File: src/rtl/instr_fetcher.sv
// Byte-serial instruction fetch stage between the iq tail PC and the memory controller.
// Define ICACHE_EN to add a direct-mapped instruction cache that bypasses mc on a hit.
module instr_fetcher #(
  parameter int AddrWidth       = 32,
  parameter int ICacheIndexBits = 6
) (
  input  logic                 clk,
  input  logic                 rst,
  input  logic                 is_exception_from_rob,
  input  logic                 is_empty_from_iq,
  input  logic [AddrWidth-1:0] pc_from_iq,
  input  logic                 is_grant_from_mc,
  input  logic [7:0]           byte_from_mc,
  input  logic                 is_byte_valid_from_mc,
  output logic                 is_request_to_mc,
  output logic [AddrWidth-1:0] addr_to_mc,
  output logic [31:0]          instr_to_iq,
  output logic                 is_finish_to_iq,
  output logic                 is_instr_to_iq,
  output logic                 is_stall_to_iq
);

  typedef enum logic [2:0] {IDLE, REQ, RECV, DONE, DRAIN} state_e;

  state_e                 state_q, state_d;
  logic                   req_q, req_d;
  logic [AddrWidth-1:0]   addr_q, addr_d;
  logic [31:0]            instr_q, instr_d;
  logic                   finish_q, finish_d;
  logic                   stall_q, stall_d;
  logic [1:0]             byte_cnt_q, byte_cnt_d;
  logic [2:0]             drain_cnt_q, drain_cnt_d;
  logic [31:0]            word_q, word_d;
  logic [2:0]             bytes_rcvd;
  logic                   cache_hit;
  logic [31:0]            cache_data;

`ifdef ICACHE_EN
  localparam int Entries = 1 << ICacheIndexBits;
  localparam int TagW    = AddrWidth - ICacheIndexBits - 2;

  logic [Entries-1:0]         valid_q;
  logic [TagW-1:0]            tag_mem  [Entries];
  logic [31:0]                data_mem [Entries];
  logic [ICacheIndexBits-1:0] rd_idx, wr_idx;

  assign rd_idx     = pc_from_iq[ICacheIndexBits+1:2];
  // addr_q holds the word address of the fetch currently completing in DONE
  assign wr_idx     = addr_q[ICacheIndexBits+1:2];
  assign cache_hit  = valid_q[rd_idx] && (tag_mem[rd_idx] == pc_from_iq[AddrWidth-1:ICacheIndexBits+2]);
  assign cache_data = data_mem[rd_idx];

  always_ff @(posedge clk or negedge rst) begin
    if (!rst)                valid_q         <= '0;
    else if (state_q == DONE) valid_q[wr_idx] <= 1'b1;
  end

  always_ff @(posedge clk) begin
    if (state_q == DONE) begin
      tag_mem[wr_idx]  <= addr_q[AddrWidth-1:ICacheIndexBits+2];
      data_mem[wr_idx] <= instr_q;
    end
  end
`else
  assign cache_hit  = 1'b0;
  assign cache_data = '0;
`endif

  always_comb begin
    state_d     = state_q;
    req_d       = req_q;
    addr_d      = addr_q;
    instr_d     = instr_q;
    finish_d    = 1'b0;
    stall_d     = 1'b1;
    byte_cnt_d  = byte_cnt_q;
    drain_cnt_d = drain_cnt_q;
    word_d      = word_q;
    bytes_rcvd  = {1'b0, byte_cnt_q} + {2'b00, is_byte_valid_from_mc};
    case (state_q)
      IDLE: begin
        if (!is_exception_from_rob && !is_empty_from_iq) begin
          addr_d = pc_from_iq & ~AddrWidth'(3);
          if (cache_hit) begin
            state_d  = DONE;
            finish_d = 1'b1;
            stall_d  = 1'b0;
            instr_d  = cache_data;
          end else begin
            state_d = REQ;
            req_d   = 1'b1;
          end
        end
      end
      REQ: begin
        if (is_exception_from_rob) begin
          // a grant in the same cycle means four bytes are already on their way
          req_d       = 1'b0;
          state_d     = is_grant_from_mc ? DRAIN : IDLE;
          drain_cnt_d = 3'd4;
        end else if (is_grant_from_mc) begin
          req_d      = 1'b0;
          byte_cnt_d = 2'd0;
          state_d    = RECV;
        end
      end
      RECV: begin
        if (is_byte_valid_from_mc) begin
          word_d[8*byte_cnt_q +: 8] = byte_from_mc;
          byte_cnt_d                = byte_cnt_q + 2'd1;
        end
        if (is_exception_from_rob) begin
          drain_cnt_d = 3'd4 - bytes_rcvd;
          state_d     = (bytes_rcvd == 3'd4) ? IDLE : DRAIN;
        end else if (is_byte_valid_from_mc && byte_cnt_q == 2'd3) begin
          state_d  = DONE;
          finish_d = 1'b1;
          stall_d  = 1'b0;
          instr_d  = word_d;
        end
      end
      DONE: state_d = IDLE;
      DRAIN: begin
        // a flush while draining changes nothing: the outstanding bytes still arrive
        if (is_byte_valid_from_mc && drain_cnt_q != 3'd0) drain_cnt_d = drain_cnt_q - 3'd1;
        if (drain_cnt_q == 3'd0 || (is_byte_valid_from_mc && drain_cnt_q == 3'd1)) state_d = IDLE;
      end
      default: state_d = IDLE;
    endcase
  end

  always_ff @(posedge clk or negedge rst) begin
    if (!rst) begin
      state_q     <= IDLE;
      req_q       <= 1'b0;
      addr_q      <= '0;
      instr_q     <= '0;
      finish_q    <= 1'b0;
      stall_q     <= 1'b1;
      byte_cnt_q  <= 2'd0;
      drain_cnt_q <= 3'd0;
      word_q      <= '0;
    end else begin
      state_q     <= state_d;
      req_q       <= req_d;
      addr_q      <= addr_d;
      instr_q     <= instr_d;
      finish_q    <= finish_d;
      stall_q     <= stall_d;
      byte_cnt_q  <= byte_cnt_d;
      drain_cnt_q <= drain_cnt_d;
      word_q      <= word_d;
    end
  end

  assign is_request_to_mc = req_q;
  assign addr_to_mc       = addr_q;
  assign instr_to_iq      = instr_q;
  assign is_finish_to_iq  = finish_q;
  assign is_instr_to_iq   = finish_q;
  assign is_stall_to_iq   = stall_q;

endmodule

File: config.mk
export PLATFORM = ihp-sg13g2
export DESIGN_NAME = instr_fetcher
export DESIGN_NICKNAME = d
export VERILOG_FILES = /design/src/rtl/instr_fetcher.sv
export SDC_FILE = /design/constraint.sdc
export NUM_CORES = 1
export LEC_CHECK = 0
export ABC_CLOCK_PERIOD_IN_PS = 1000
export BUFFER_PORTS_ARGS = -buffer_cell sg13g2_buf_4
export CAP_MARGIN = 0
export CORE_MARGIN = 17
export CORE_UTILIZATION = 37
export DETAILED_ROUTE_END_ITERATION = 12
export MAX_ROUTING_LAYER = Metal4
export PLACE_DENSITY = 0.65
export REMOVE_ABC_BUFFERS = 1
export SETUP_SLACK_MARGIN = 0.05
export SYNTH_ARGS = -nofsm -noshare
export SYNTH_HDL_FRONTEND = slang
export SYNTH_SLANG_ARGS = --single-unit
File: constraint.sdc
create_clock -name clk -period 1 [get_ports clk]
set_input_delay 0.1 -clock clk [delete_from_list [all_inputs] [get_ports clk]]
set_output_delay 0.1 -clock clk [all_outputs]
set_load 0.1 [all_outputs]
* Word-level counts from Yosys, hierarchy flattened
Index checks and enable logic that the tools add are counted.
** Operators by class
- $add $sub $neg :: 5
- Equality and inequality tests :: 16
- Shifts and indexed selects :: 2
- Muxes and demuxes :: 29
- Bitwise operators :: 1
- Reduce and logical (&&, ||, !) cells :: 19
** Operator list (count)
- $neg 5->34 :: 1
- $shift 8x34->32 const A :: 1
- $shiftx 8x34->32 :: 1
- $mux 3 :: 11
- $bwmux 32 :: 1
- $mux 32 :: 1
- $ne 2x2->1 const B :: 8
- $pmux 3 s4 :: 1
- $reduce_and 4->1 :: 3
- $mux 1 :: 9
- $pmux 3 s3 :: 1
- $eq 3x1->1 const B :: 2
- $eq 3x3->1 const B :: 2
- $logic_not 3->1 :: 2
- $mux 2 :: 3
- $ne 3x3->1 const B :: 2
- $reduce_and 3->1 :: 2
- $reduce_bool 3->1 :: 2
- $logic_and 1x1->1 :: 4
- $pmux 2 s2 :: 1
- $reduce_bool 2->1 :: 2
- $add 2x1->3 :: 1
- $eq 3x2->1 const B :: 1
- $sub 3x1->3 const B :: 1
- other kinds (8) :: 9
** Storage, ports and cells
- Register bits :: 105
- Input port bits :: 46
- Output and inout bits :: 68
- Word-level logic and storage cells :: 81

* Logic depth before layout (Yosys ltp)
Gate-level depths: netlist (run 1).
- Word-level depth :: 5
- Mapped depth :: 5
- Gate-level depth less buffers :: 4

* Worst setup path after synthesis (run 1)
OpenSTA, ideal clock, no wires.
- Path kind :: register -> register
- Start :: reg byte_cnt_q[1]
- End :: reg instr_q[0], in the netlist instr_to_iq[0]
- Setup time :: 126 ps
- Data arrival time :: 948 ps
- Required time :: 874 ps
- Path slack :: -74 ps
- Stages on the path, launching flop included :: 6
- Path buffers :: 2
- Clock period less this slack :: 1074 ps
- Cell sequence :: dfrbpq_1 > buf_8 > nand4_1 > nor3_2 > buf_8 > mux2_1
** On the way
- Longest elaborated chain between the ends :: 4
- Elaborated cells on any way between the ends :: 8
- Classes of those cells :: add/sub: 1; eq/ne: 1; shift: 2; mux: 2; reduce/logical: 2
** RTL lines
- start, declared :: RTL line 31 : logic [1:0] byte_cnt_q, byte_cnt_d;
- start signal, assigned :: RTL line 150 : byte_cnt_q <= byte_cnt_d;
- $neg 5->34 :: RTL line 109 : word_d[8*byte_cnt_q +: 8] = byte_from_mc;
- $shiftx 8x34->32 / $shift 8x34->32 (equally long branches) :: RTL line 109
- $bwmux 32 :: RTL line 109
- $mux 32 :: RTL line 108 : if (is_byte_valid_from_mc) begin
- end signal, assigned :: RTL line 147 : instr_q <= instr_d;
- end, declared :: RTL line 28 : logic [31:0] instr_q, instr_d;
Parallel ways exist; a longest one is shown, timed or not.
A chain may end at the register's enable or synchronous reset.

* Worst setup path in the final report (run 1)
- Start :: reg state_q[0]
- End :: reg word_q[4]
** On the way
- Longest elaborated chain between the ends :: 1
** RTL lines
- start, declared :: RTL line 25 : state_e state_q, state_d;
- start signal, assigned :: RTL line 144 : state_q <= state_d;
- $eq 3x2->1 :: RTL line 80 : case (state_q)
- end signal, assigned :: RTL line 152 : word_q <= word_d;
- end, declared :: RTL line 33 : logic [31:0] word_q, word_d;
Every way passes these cells.

==> summary.md, run 1 <==
| Metric | Value |
|---|---|
| Outcome | `finished with violations` |
| Violated checks | `max-fanout violations` |
| Mapped Cells | `280` |
| Core Util, Final | `0.584` |
| Area share of the leading cell type in the synthesized netlist | `0.647` |
| Crit path DAT | `between 1 and 1.5 ns` |
| RSZ-0062 raised after global routing | `yes` |
| Reg power frac | `0.455` |
| DIE WIDTH | `175 um` |
| Slew @ Worst Pin | `0.206 ns` |
| Net Switching | `4.57 mW` |
| Final setup margin | `around 0.018 ns` |
| Final Cycle Share | `0.982` |
| Syn. warnings | `1` |
| Total Power | `15.6 mW` |
| Leak | `just over 600 nW` |
| Req. time, crit path | `approximately 1.2 ns` |
| Nets | `~540` |
| CP cell instances | `buf_8 > nor2_2 > nand3_1 > or3_1 > buf_8 > mux2_1` |
| IO Port Bufs | `109` |
| Int Power | `11.0 mW` |
| Hold slack final | `0.0127 ns` |
| Most area-hungry cell type in the Yosys netlist | `dfrbpq_1` |
| Startpoint types | `register` |
| # IOs | `114` |
| Seq/Total Area, Yosys | `0.647` |
| DIE HEIGHT | `175 um` |
| Clock buffer depth | `2` |
| Post-DR vias/cell | `5.59` |
| Well Taps | `0` |
| Multi-input logic area | `0.00237 sq mm` |
| Most used cell, CP | `buf_8` |
| Post-DP Area | `0.00937 sq mm` |
| Max VDD drop | `16900 uV` |
| Pins over their fanout limit | `1` |
| Clock Latency Late Sink | `0.30 ns` |
| Initial Utilization | `0.384` |
| CP Class | `register to register` |
| FP Rows | `36` |
| Commonest register cell after synthesis | `dfrbpq_1` |
| Max-slew violations | `0` |
| Slowest cell on the critical path | `dfrbpq_2` |
| Hold Crit Class | `input port to register` |
| Design area | `approximately 0.011 sq mm` |
| Crit-path max cell delay | `0.19 ns` |
| Fmax | `a little over 1000 MHz` |
| Final ANT Viol Nets | `0` |
| Cts bufs inserted | `17` |
| P per Cell Area | `1390 mW/mm^2` |
| FF+latch area | `0.00476 sq mm` |
| Global-route wire length before repair | `21.9 mm` |
| Layout cell share with drive strength beyond 1 | `0.339` |
| Largest net degree at the start of global routing | `17` |
| Final hold violation count | `0` |
| Final wirelength | `14.1 mm` |
| Share of total power in the clock network | `0.232` |
| Mapped Area | `roughly 0.0074 sq mm` |
| Antenna violations before repair | `0` |
| Core Region | `0.0191 sq mm` |
| DIE AREA | `0.0306 sq mm` |
| Overall Global Routing Usage | `0.0890` |
| Critical path peak fanout | `8` |
| Clk_skew | `0.00425 ns` |
| CP Capture Type | `register` |
| Layout area overhead | `52.2%` |
| Commonest cells in the netlist | `97 x dfrbpq_1, 95 x mux2_1, 9 x nand3_1` |
| Top cells by area, synth | `dfrbpq_1 65%, mux2_1 23%, buf_8 1.3%` |
| H-tree depth | `4` |
| CTS tree | `built` |
| Vias | `2808` |
| Register bit total from synthesis | `97` |
| Final min period | `0.982 ns` |
| Root buf cell | `buf_8` |
| CP Buf/Inv Count | `2` |
| Initial drt markers | `134` |
| Vias in the first global route | `3094` |
| Cell with the most instances after synthesis | `dfrbpq_1` |
| Max-cap check violation count | `0` |
| Drt drc | `0` |
| CTS sink count | `slightly below 100` |
| # setup viols final | `0` |
| Logic pwr share | `0.312` |
| Grt total ovfl | `0` |
| Mapped Avg Cell Area | `26.3 sq um` |
| Max-slew headroom | `0.918` |
| GP Congestion | `0.592` |
| DP HPWL | `10.4 mm` |
| 1st-pass router iterations | `4` |
| Net Sw Frac | `0.294` |
| N_diodes | `0` |
| WL/cell | `28.1 um` |
| Family with the most delay on the worst path | `simple AND/OR/NAND/NOR gates` |
| Filler Cells Inserted | `924` |
| Synth unique cells | `26` |
| Clk pin slew, worst setup/hold paths | `0.03 ns` |
| Place WS | `-0.0276 ns` |
[worst reg2reg max path, stage by stage (launching register included)]
cell and delay, ns:
dfrbpq_2 0.19, buf_8 0.08, nor2_2 0.07, nand3_1 0.12, or3_1 0.17, buf_8 0.11
mux2_1 0.13
[area by class of cell]
type / count / share of cell area
Multi-Input combinational cell: 159 / 0.212
Clock inverter: 15 / 0.00730
Inverter: 6 / 0.00292
Timing Repair Buffer: 206 / 0.284
Sequential cell: 97 / 0.425
Clock buffer: 17 / 0.0670
Tie cell: 2 / 0.00130
[cells in the final DEF, fill, tap and decap left out]
master	netlist	final
buf_4	0	110
mux2_1	95	95
dfrbpq_1	97	95
dlygate4sd3_1	0	33
buf_1	6	28
buf_16	0	24
inv_1	6	21
buf_8	4	17
buf_2	7	11
nand3_1	9	9
nand4_1	7	7
o21ai_1	7	7
nand2_1	7	5
nor2b_1	5	4
nor2_1	5	4
or3_1	4	4
nor3_1	3	3
or2_1	2	2
or4_1	2	2
nor2_2	1	2
nand2_2	0	2
nand2b_1	2	2
a21oi_1	2	2
a22oi_1	2	2
a21o_1	2	2
tielo	1	2
dfrbpq_2	0	2
nor3_2	1	1
xnor2_1	1	1
nor2b_2	0	1
and4_1	1	1
xor2_1	1	1
[routing by layer]
layer | GRT usage | wire (um) | up-vias
Metal2 | 0.176 | 8410 | 1249
Metal5 | - | 0 | -
Metal1 | - | - | 1517
Metal3 | 0.0907 | 5550 | 42
Metal4 | 0 | 165 | 0
[timing repair]
action                     CTS  global route
resized for setup           29             4
pin swaps                   11             7
setup buffers                8             2
hold buffers                32             1
setup endpoints to repair   86            92
hold endpoints to repair    35             1
[through the flow]
stage | instances | setup TNS, ns
after detailed placement | 428 | -0.675
after global routing | 502 | -0.420
after floorplan | 264 | -29.70
after CTS | 499 | 0
final | 502 | 0
after global placement | 428 | -0.278
[flip-flops by register name, indices dropped and copies added (netlist names)]
register and count:
instr_to_iq 32, addr_to_mc 30, word_q 24, drain_cnt_q 3, state_q 3, byte_cnt_q 2
is_finish_to_iq 1, is_request_to_mc 1, is_stall_to_iq 1
[cell families (layout without fill, tap and decap cells)]
group / count (synthesis) / after routing / share of synthesized area
flops: 97 / 97 / 0.647
mux: 95 / 95 / 0.235
simple gates: 49 / 49 / 0.0647
buf+inv: 23 / 244 / 0.0318
compound gates: 13 / 13 / 0.0175
xor+xnor: 2 / 2 / 0.00395
other cells: 1 / 2 / 0.000987
[power by group through the flow]
stage                     clock network [mW]  registers, mW  logic (mW)
final                                   3.61           7.08        4.86
after detailed placement                   0           7.13        4.56
after global placement                     0           7.11        4.52
after CTS                               3.68           7.09        4.88
after floorplan                            0           9.24        1.01
after global routing                    3.82           7.19        5.09
[path summary, 6_finish.rpt]
check                                       from          endpoint  slack, ns  cells past startpoint
worst max-delay path                  state_q[0]         word_q[4]       0.02                      6
worst min-delay path               pc_from_iq[3]     addr_to_mc[3]       0.01                      2
worst max register to register        state_q[0]         word_q[4]       0.02                      6
worst min register to register  is_request_to_mc  is_request_to_mc       0.30                      2
max in group asynchronous                    rst    instr_to_iq[6]       0.58                      3
min in group asynchronous                    rst   instr_to_iq[26]       0.04                      1
(Power assumes the default switching activity.)
==> run 2: changes to the inputs <==
- BUFFER_PORTS_ARGS: -buffer_cell sg13g2_buf_4 -> not set
- CELL_PAD_IN_SITES_DETAIL_PLACEMENT: not set -> 1
- CELL_PAD_IN_SITES_GLOBAL_PLACEMENT: not set -> 2
- DONT_BUFFER_PORTS: not set -> 1
- PLACE_DENSITY: 0.65 -> 0.75
==> run 2 against run 1 <==
Compared with the run above:
- the flow finishes with violations (negative hold slack, max-fanout violations)
- non-clock buffer count fell by 57
- clock-buffer cell count did not move
- sequential power barely moved
- utilization fell by 5.8 points
- clock power barely moved
- die area did not move
- critical endpoint is now addr_to_mc[4]
==> summary.md, run 2 (same netlist as run 1, synthesis figures left out) <==
| Metric | Value |
|---|---|
| Antenna violations before repair | `0 (unchanged)` |
| CTS tree | `built` |
| P per Cell Area | `1490 mW/mm^2 (+7.3%)` |
| Leak | `628 nW (+1.5%)` |
| Layout area overhead | `37.0%` |
| # setup viols final | `0 (unchanged)` |
| CP Buf/Inv Count | `2 (unchanged)` |
| R2r endpoint | `addr_to_mc[4]` |
| Vias | `2674 (-4.8%)` |
| Hold Crit Class | `input port to async pin` |
| Total Power | `15.0 mW (-3.4%)` |
| Design area | `0.0101 sq mm (-10%)` |
| Core Region | `0.0191 sq mm (unchanged)` |
| Place WS | `-0.0122 ns (+0.0153 ns)` |
| Final hold violation count | `60 (+60)` |
| CP Capture Type | `register` |
| Nets | `478 (-11%)` |
| Vias in the first global route | `3028 (-2.1%)` |
| Initial Utilization | `0.384 (unchanged)` |
| Startpoint types | `register` |
| Post-route insts no fill | `445 (-11%)` |
| Outcome | `finished with violations` |
| FP Rows | `36 (unchanged)` |
| Max-slew violations | `0 (unchanged)` |
| # IOs | `114 (unchanged)` |
| Post-DP Area | `0.00818 sq mm (-13%)` |
| Commonest non-fill, non-tap cell in the layout | `mux2_1` |
| WL/cell | `32.5 um (+15%)` |
| Post-DR vias/cell | `6.01 (+7.4%)` |
| Reg2Reg Depth | `5 (-1)` |
| Cts bufs inserted | `17 (unchanged)` |
| Initial drt markers | `96 (-28%)` |
| CP Class | `register to register` |
| DIE WIDTH | `175 um (unchanged)` |
| Final wirelength | `14.4 mm (+2.3%)` |
| Core Util, Final | `0.526 (-0.0582)` |
| Final min period | `0.988 ns (+0.00623 ns)` |
| Violated checks | `negative hold slack, max-fanout violations` |
| N_diodes | `0 (unchanged)` |
| Crit-path max cell delay | `0.20 ns (about the same)` |
| Fmax | `1010 MHz (-0.63%)` |
| Final Cycle Share | `0.988 (+0.00623)` |
| DP Cell Count | `361 (-16%)` |
| Register-to-register setup slack | `0.01 ns (about the same)` |
| DP HPWL | `9.61 mm (-7.3%)` |
| Clock Latency Late Sink | `0.29 ns (about the same)` |
| DIE AREA | `0.0306 sq mm (unchanged)` |
| Drt drc | `0 (unchanged)` |
| Clk_skew | `0.00359 ns (-0.000660 ns)` |
| DIE HEIGHT | `175 um (unchanged)` |
| Stages on the worst setup path | `5 (-1)` |
| Clk pin slew, worst setup/hold paths | `0.03 ns (about the same)` |
| RSZ-0062 raised after global routing | `yes` |
| CP cell instances | `or2_1 > or4_1 > buf_8 > buf_2 > mux2_1` |
| Clock buffer depth | `2 (unchanged)` |
| Pins over their fanout limit | `4 (+3)` |
| Setup TNS Final | `0 ns (unchanged)` |
| Most frequent cells in the layout | `95 x mux2_1, 92 x dfrbpq_1, 70 x buf_2` |
| Max-slew headroom | `0.843 (-0.0749)` |
| Final ANT Viol Nets | `0 (unchanged)` |
| Req. time, crit path | `1.17 ns (about the same)` |
| Max reg flops | `32 (unchanged)` |
| Critical R2R Launch | `state_q[0]` |
| Slowest cell on the critical path | `dfrbpq_2` |
| Crit path DAT | `1.16 ns (about the same)` |
| Critical path endpoint | `addr_to_mc[4]` |
| Max-cap check violation count | `0 (unchanged)` |
| H-tree depth | `4 (unchanged)` |
| 1st-pass router iterations | `4 (unchanged)` |
| Well Taps | `0 (unchanged)` |
| CTS sink count | `97 (unchanged)` |
| IO Port Bufs | `0 (-100%)` |
| Final setup margin | `0.0116 ns (-0.00623 ns)` |
| Root buf cell | `buf_8` |
| Layout cell share with drive strength beyond 1 | `0.270 (-0.0690)` |
| Critical path peak fanout | `7 (-1)` |
| Global-route wire length before repair | `21.9 mm (-0.10%)` |
| CP startpoint | `state_q[0]` |
| Largest net degree at the start of global routing | `98 (+81)` |
| Family with the most delay on the worst path | `simple AND/OR/NAND/NOR gates` |
| Hold slack final | `-0.0682 ns (-0.0809 ns)` |
| GP Congestion | `0.605 (+2.2%)` |
| Max VDD drop | `17300 uV (+2.5%)` |
| Grt total ovfl | `0 (unchanged)` |
| Overall Global Routing Usage | `0.0882 (-0.000801)` |
| Slew @ Worst Pin | `0.393 ns (+0.188 ns)` |
## run 2: cell count changes in the layout (fill, tap and decap cells not counted), sizes merged
cell and change:
dlygate4sd3 +12, buf -69
## run 2: area by class of cell
cell class | instances | area [sq um]
Tie cell | 2 | 14.5
Clock inverter | 15 | 81.6
Multi-Input combinational cell | 159 | 2380
Clock buffer | 17 | 749
Inverter | 6 | 34.5
Fill cell | 1098 | 9070
Sequential cell | 97 | 4760
Timing Repair Buffer | 149 | 2050
## run 2: worst min-delay path by stage
stage / to / slack [ns] / depth (start not counted)
finish: drain_cnt_q[0] / -0.07 / 0
global route: instr_to_iq[10] / 0.001 / 2
CTS: addr_to_mc[14] / -0.07 / 0
detailed placement: state_q[1] / 0.16 / 1
global placement: state_q[1] / 0.16 / 1
floorplan: state_q[1] / 0.16 / 1
## run 2: metal layers
layer | GRT usage | wire length (um) | vias up | part of all wire
Metal5 | - | 0 | - | 0
Metal4 | 0 | 21 | 0 | 0.0015
Metal3 | 0.0958 | 5980 | 6 | 0.41
Metal2 | 0.167 | 8440 | 1273 | 0.58
Metal1 | - | - | 1395 | -
## run 2: where the power goes
part | internal [mW] | switching, mW
Sequential | 6.72 | 0.366
Clock | 2.44 | 1.17
Combinational | 1.41 | 2.93
## run 2: timing repair
item / 4_1_cts / 5_1_grt
setup buffers: 4 / 3
gates cloned: 0 / 0
endpoints found under the setup margin: 79 / 93
pin swaps: 5 / 8
hold endpoints to repair: 112 / 15
hold buffers: 41 / 4
resized for setup: 15 / 14
## run 2: worst register-to-register path, stage delays in order, from the launching register on
cell and delay (ns):
dfrbpq_2 0.20, or2_1 0.14, or4_1 0.19, buf_8 0.11, buf_2 0.10, mux2_1 0.13
==> run 3: changes to the inputs <==
- CORE_ASPECT_RATIO: not set -> 0.5
- SETUP_SLACK_MARGIN: 0.05 -> not set
==> run 3 against run 2 <==
Compared with the run above:
- the flow finishes with violations (max-fanout violations, negative setup slack)
- hold slack improved by 0.087 ns
- flip-flop and latch count did not move
- critical path type unchanged
- critical path depth did not move
- critical endpoint is now instr_to_iq[21]
- routed wire length rose by 7.9%
- clock skew rose by 0.0058 ns
- global-route usage barely moved
- design area rose by 1.2%
==> summary.md, run 3 (same netlist as run 1, synthesis figures left out) <==
| Metric | Value |
|---|---|
| # IOs | `114 (unchanged)` |
| # setup viols final | `1 (+1)` |
| Slew @ Worst Pin | `0.662 ns (+0.268 ns)` |
| Root buf cell | `buf_8` |
| Max-slew headroom | `0.736 (-0.107)` |
| Final ANT Viol Nets | `0 (unchanged)` |
| Vias | `2735 (+2.3%)` |
| Clk_skew | `0.00936 ns (+0.00576 ns)` |
| Reg2Reg Depth | `5 (unchanged)` |
| Layout area overhead | `38.6%` |
| Post-DP Area | `0.00816 sq mm (-0.20%)` |
| Fmax | `996 MHz (-1.5%)` |
| CP startpoint | `byte_cnt_q[1]` |
| N_diodes | `0 (unchanged)` |
| Max-slew violations | `0 (unchanged)` |
| Register-to-register setup slack | `-0.004 ns (-0.02 ns)` |
| Core Region | `0.0188 sq mm (-1.9%)` |
| CTS tree | `built` |
| R2r endpoint | `instr_to_iq[21]` |
| Clock buffer depth | `2 (unchanged)` |
| Cts bufs inserted | `17 (unchanged)` |
| Final min period | `1.00 ns (+0.0154 ns)` |
| DIE AREA | `0.0312 sq mm (+1.9%)` |
| FF+latch area | `0.00476 sq mm (about the same)` |
| CP Class | `register to register` |
| P per Cell Area | `1490 mW/mm^2 (-0.19%)` |
| Commonest non-fill, non-tap cell in the layout | `mux2_1` |
| FP Rows | `25 (-31%)` |
| Post-DR vias/cell | `6.02 (+0.25%)` |
| Final hold violation count | `0 (-100%)` |
| Max reg flops | `32 (unchanged)` |
| Initial Utilization | `0.391 (+0.00735)` |
| Critical path endpoint | `instr_to_iq[21]` |
| Overall Global Routing Usage | `0.0885 (+0.000297)` |
| IO Port Bufs | `0 (unchanged)` |
| Startpoint types | `register` |
| Place WS | `-0.0423 ns (-0.0300 ns)` |
| Setup TNS Final | `-0.00376 ns (-0.00376 ns)` |
| Final setup margin | `-0.00376 ns (-0.0154 ns)` |
| Most frequent cells in the layout | `95 x mux2_1, 94 x dfrbpq_1, 69 x buf_2` |
| 1st-pass router iterations | `4 (unchanged)` |
| Max VDD drop | `12700 uV (-27%)` |
| Outcome | `finished with violations` |
| Final wirelength | `15.6 mm (+7.9%)` |
| Multi-input logic area | `0.00237 sq mm (about the same)` |
| RSZ-0062 raised after global routing | `yes` |
| Grt total ovfl | `0 (unchanged)` |
| Layout cell share with drive strength beyond 1 | `0.256 (-0.0142)` |
| Pins over their fanout limit | `5 (+1)` |
| GP Congestion | `0.574 (-5.1%)` |
| Critical path peak fanout | `7 (unchanged)` |
| DIE WIDTH | `233 um (+33%)` |
| Filler Cells Inserted | `1077 (-1.9%)` |
| Design area | `0.0102 sq mm (+1.2%)` |
| Leak | `595 nW (-5.3%)` |
| CP Capture Type | `register` |
| Antenna violations before repair | `0 (unchanged)` |
| Req. time, crit path | `1.17 ns (about the same)` |
| Largest net degree at the start of global routing | `98 (unchanged)` |
| Well Taps | `0 (unchanged)` |
| DP HPWL | `10.3 mm (+7.5%)` |
| WL/cell | `34.3 um (+5.8%)` |
| Clk pin slew, worst setup/hold paths | `0.03 ns (about the same)` |
| Max-cap check violation count | `0 (unchanged)` |
| Initial drt markers | `180 (+88%)` |
| Critical R2R Launch | `byte_cnt_q[1]` |
| Global-route wire length before repair | `22.6 mm (+3.1%)` |
| DIE HEIGHT | `134 um (-24%)` |
| CTS sink count | `97 (unchanged)` |
| Final Cycle Share | `1.00 (+0.0154)` |
| H-tree depth | `4 (unchanged)` |
| Vias in the first global route | `2984 (-1.5%)` |
| Crit path DAT | `1.18 ns (+0.02 ns)` |
| Violated checks | `max-fanout violations, negative setup slack` |
| Clock Latency Late Sink | `0.30 ns (about the same)` |
| Hold Crit Class | `input port to async pin` |
| Drt drc | `0 (unchanged)` |
| Nets | `487 (+1.9%)` |
[run 3: cell types whose count changed in the layout (fill, tap and decap cells not counted), moves of 2 or more]
| cell | previous run | this run |
|---|---|---|
| buf_16 | 22 | 24 |
| dfrbpq_2 | 5 | 3 |
| dfrbpq_1 | 92 | 94 |
| dlygate4sd3_1 | 45 | 47 |
| buf_1 | 13 | 21 |
| buf_8 | 12 | 10 |
[run 3: cell type report]
cell class,count,share of cell area
sequential,97,0.467
multi-input combinational,159,0.233
timing repair buffer,158,0.214
clock buffer,17,0.0736
clock inverter,15,0.00801
inverter,6,0.00321
tie,2,0.00142
[run 3: timing repair]
| action | 4_1_cts | 5_1_grt |
|---|---|---|
| hold endpoints to repair | 135 | 25 |
| hold buffers | 41 | 7 |
| gates resized for setup | 12 | 19 |
| setup endpoints to repair | 53 | 88 |
| cloned | 0 | 0 |
| pin swaps | 6 | 11 |
| setup buffers | 6 | 9 |
[run 3: layer usage]
layer	wire length, um	track usage	share of wire	vias to the layer above
Metal5	0	-	0	-
Metal4	45	0.000144	0.0029	0
Metal3	6060	0.0874	0.39	14
Metal2	9480	0.178	0.61	1308
Metal1	-	-	-	1413
[run 3: worst min-delay path by stage]
stage | start | to | slack, ns | cells past startpoint
5_1_grt | byte_from_mc[6] | instr_to_iq[14] | 0.01 | 2
3_5_place_dp | is_exception_from_rob | state_q[1] | 0.17 | 1
3_3_place_gp | is_exception_from_rob | state_q[1] | 0.17 | 1
6_report | rst | word_q[13] | 0.02 | 1
2_1_floorplan | is_exception_from_rob | state_q[1] | 0.16 | 1
4_1_cts | rst | addr_to_mc[7] | -0.08 | 0
[run 3: through the flow]
step,cells,utilization,power [mW],hold WS (ns)
detailed placement,360,0.435,11.2,0.166
global placement,360,0.435,11.1,0.169
floorplan,264,-,10.3,0.158
global route,454,0.543,15.7,0.0104
CTS,438,0.523,15.1,-0.0827
finish,454,0.543,15.2,0.0192
[run 3: critical path: stages, from the launching register on]
cell and delay [ns]:
dfrbpq_1 0.18, nand4_1 0.14, nor3_2 0.18, buf_8 0.13
buf_1 0.09, mux2_1 0.16
[run 3: report_power, final]
part,total [mW],internal [mW],switching [mW]
Clock,3.66,2.44,1.22
Combinational,4.43,1.43,3.01
Sequential,7.08,6.71,0.371
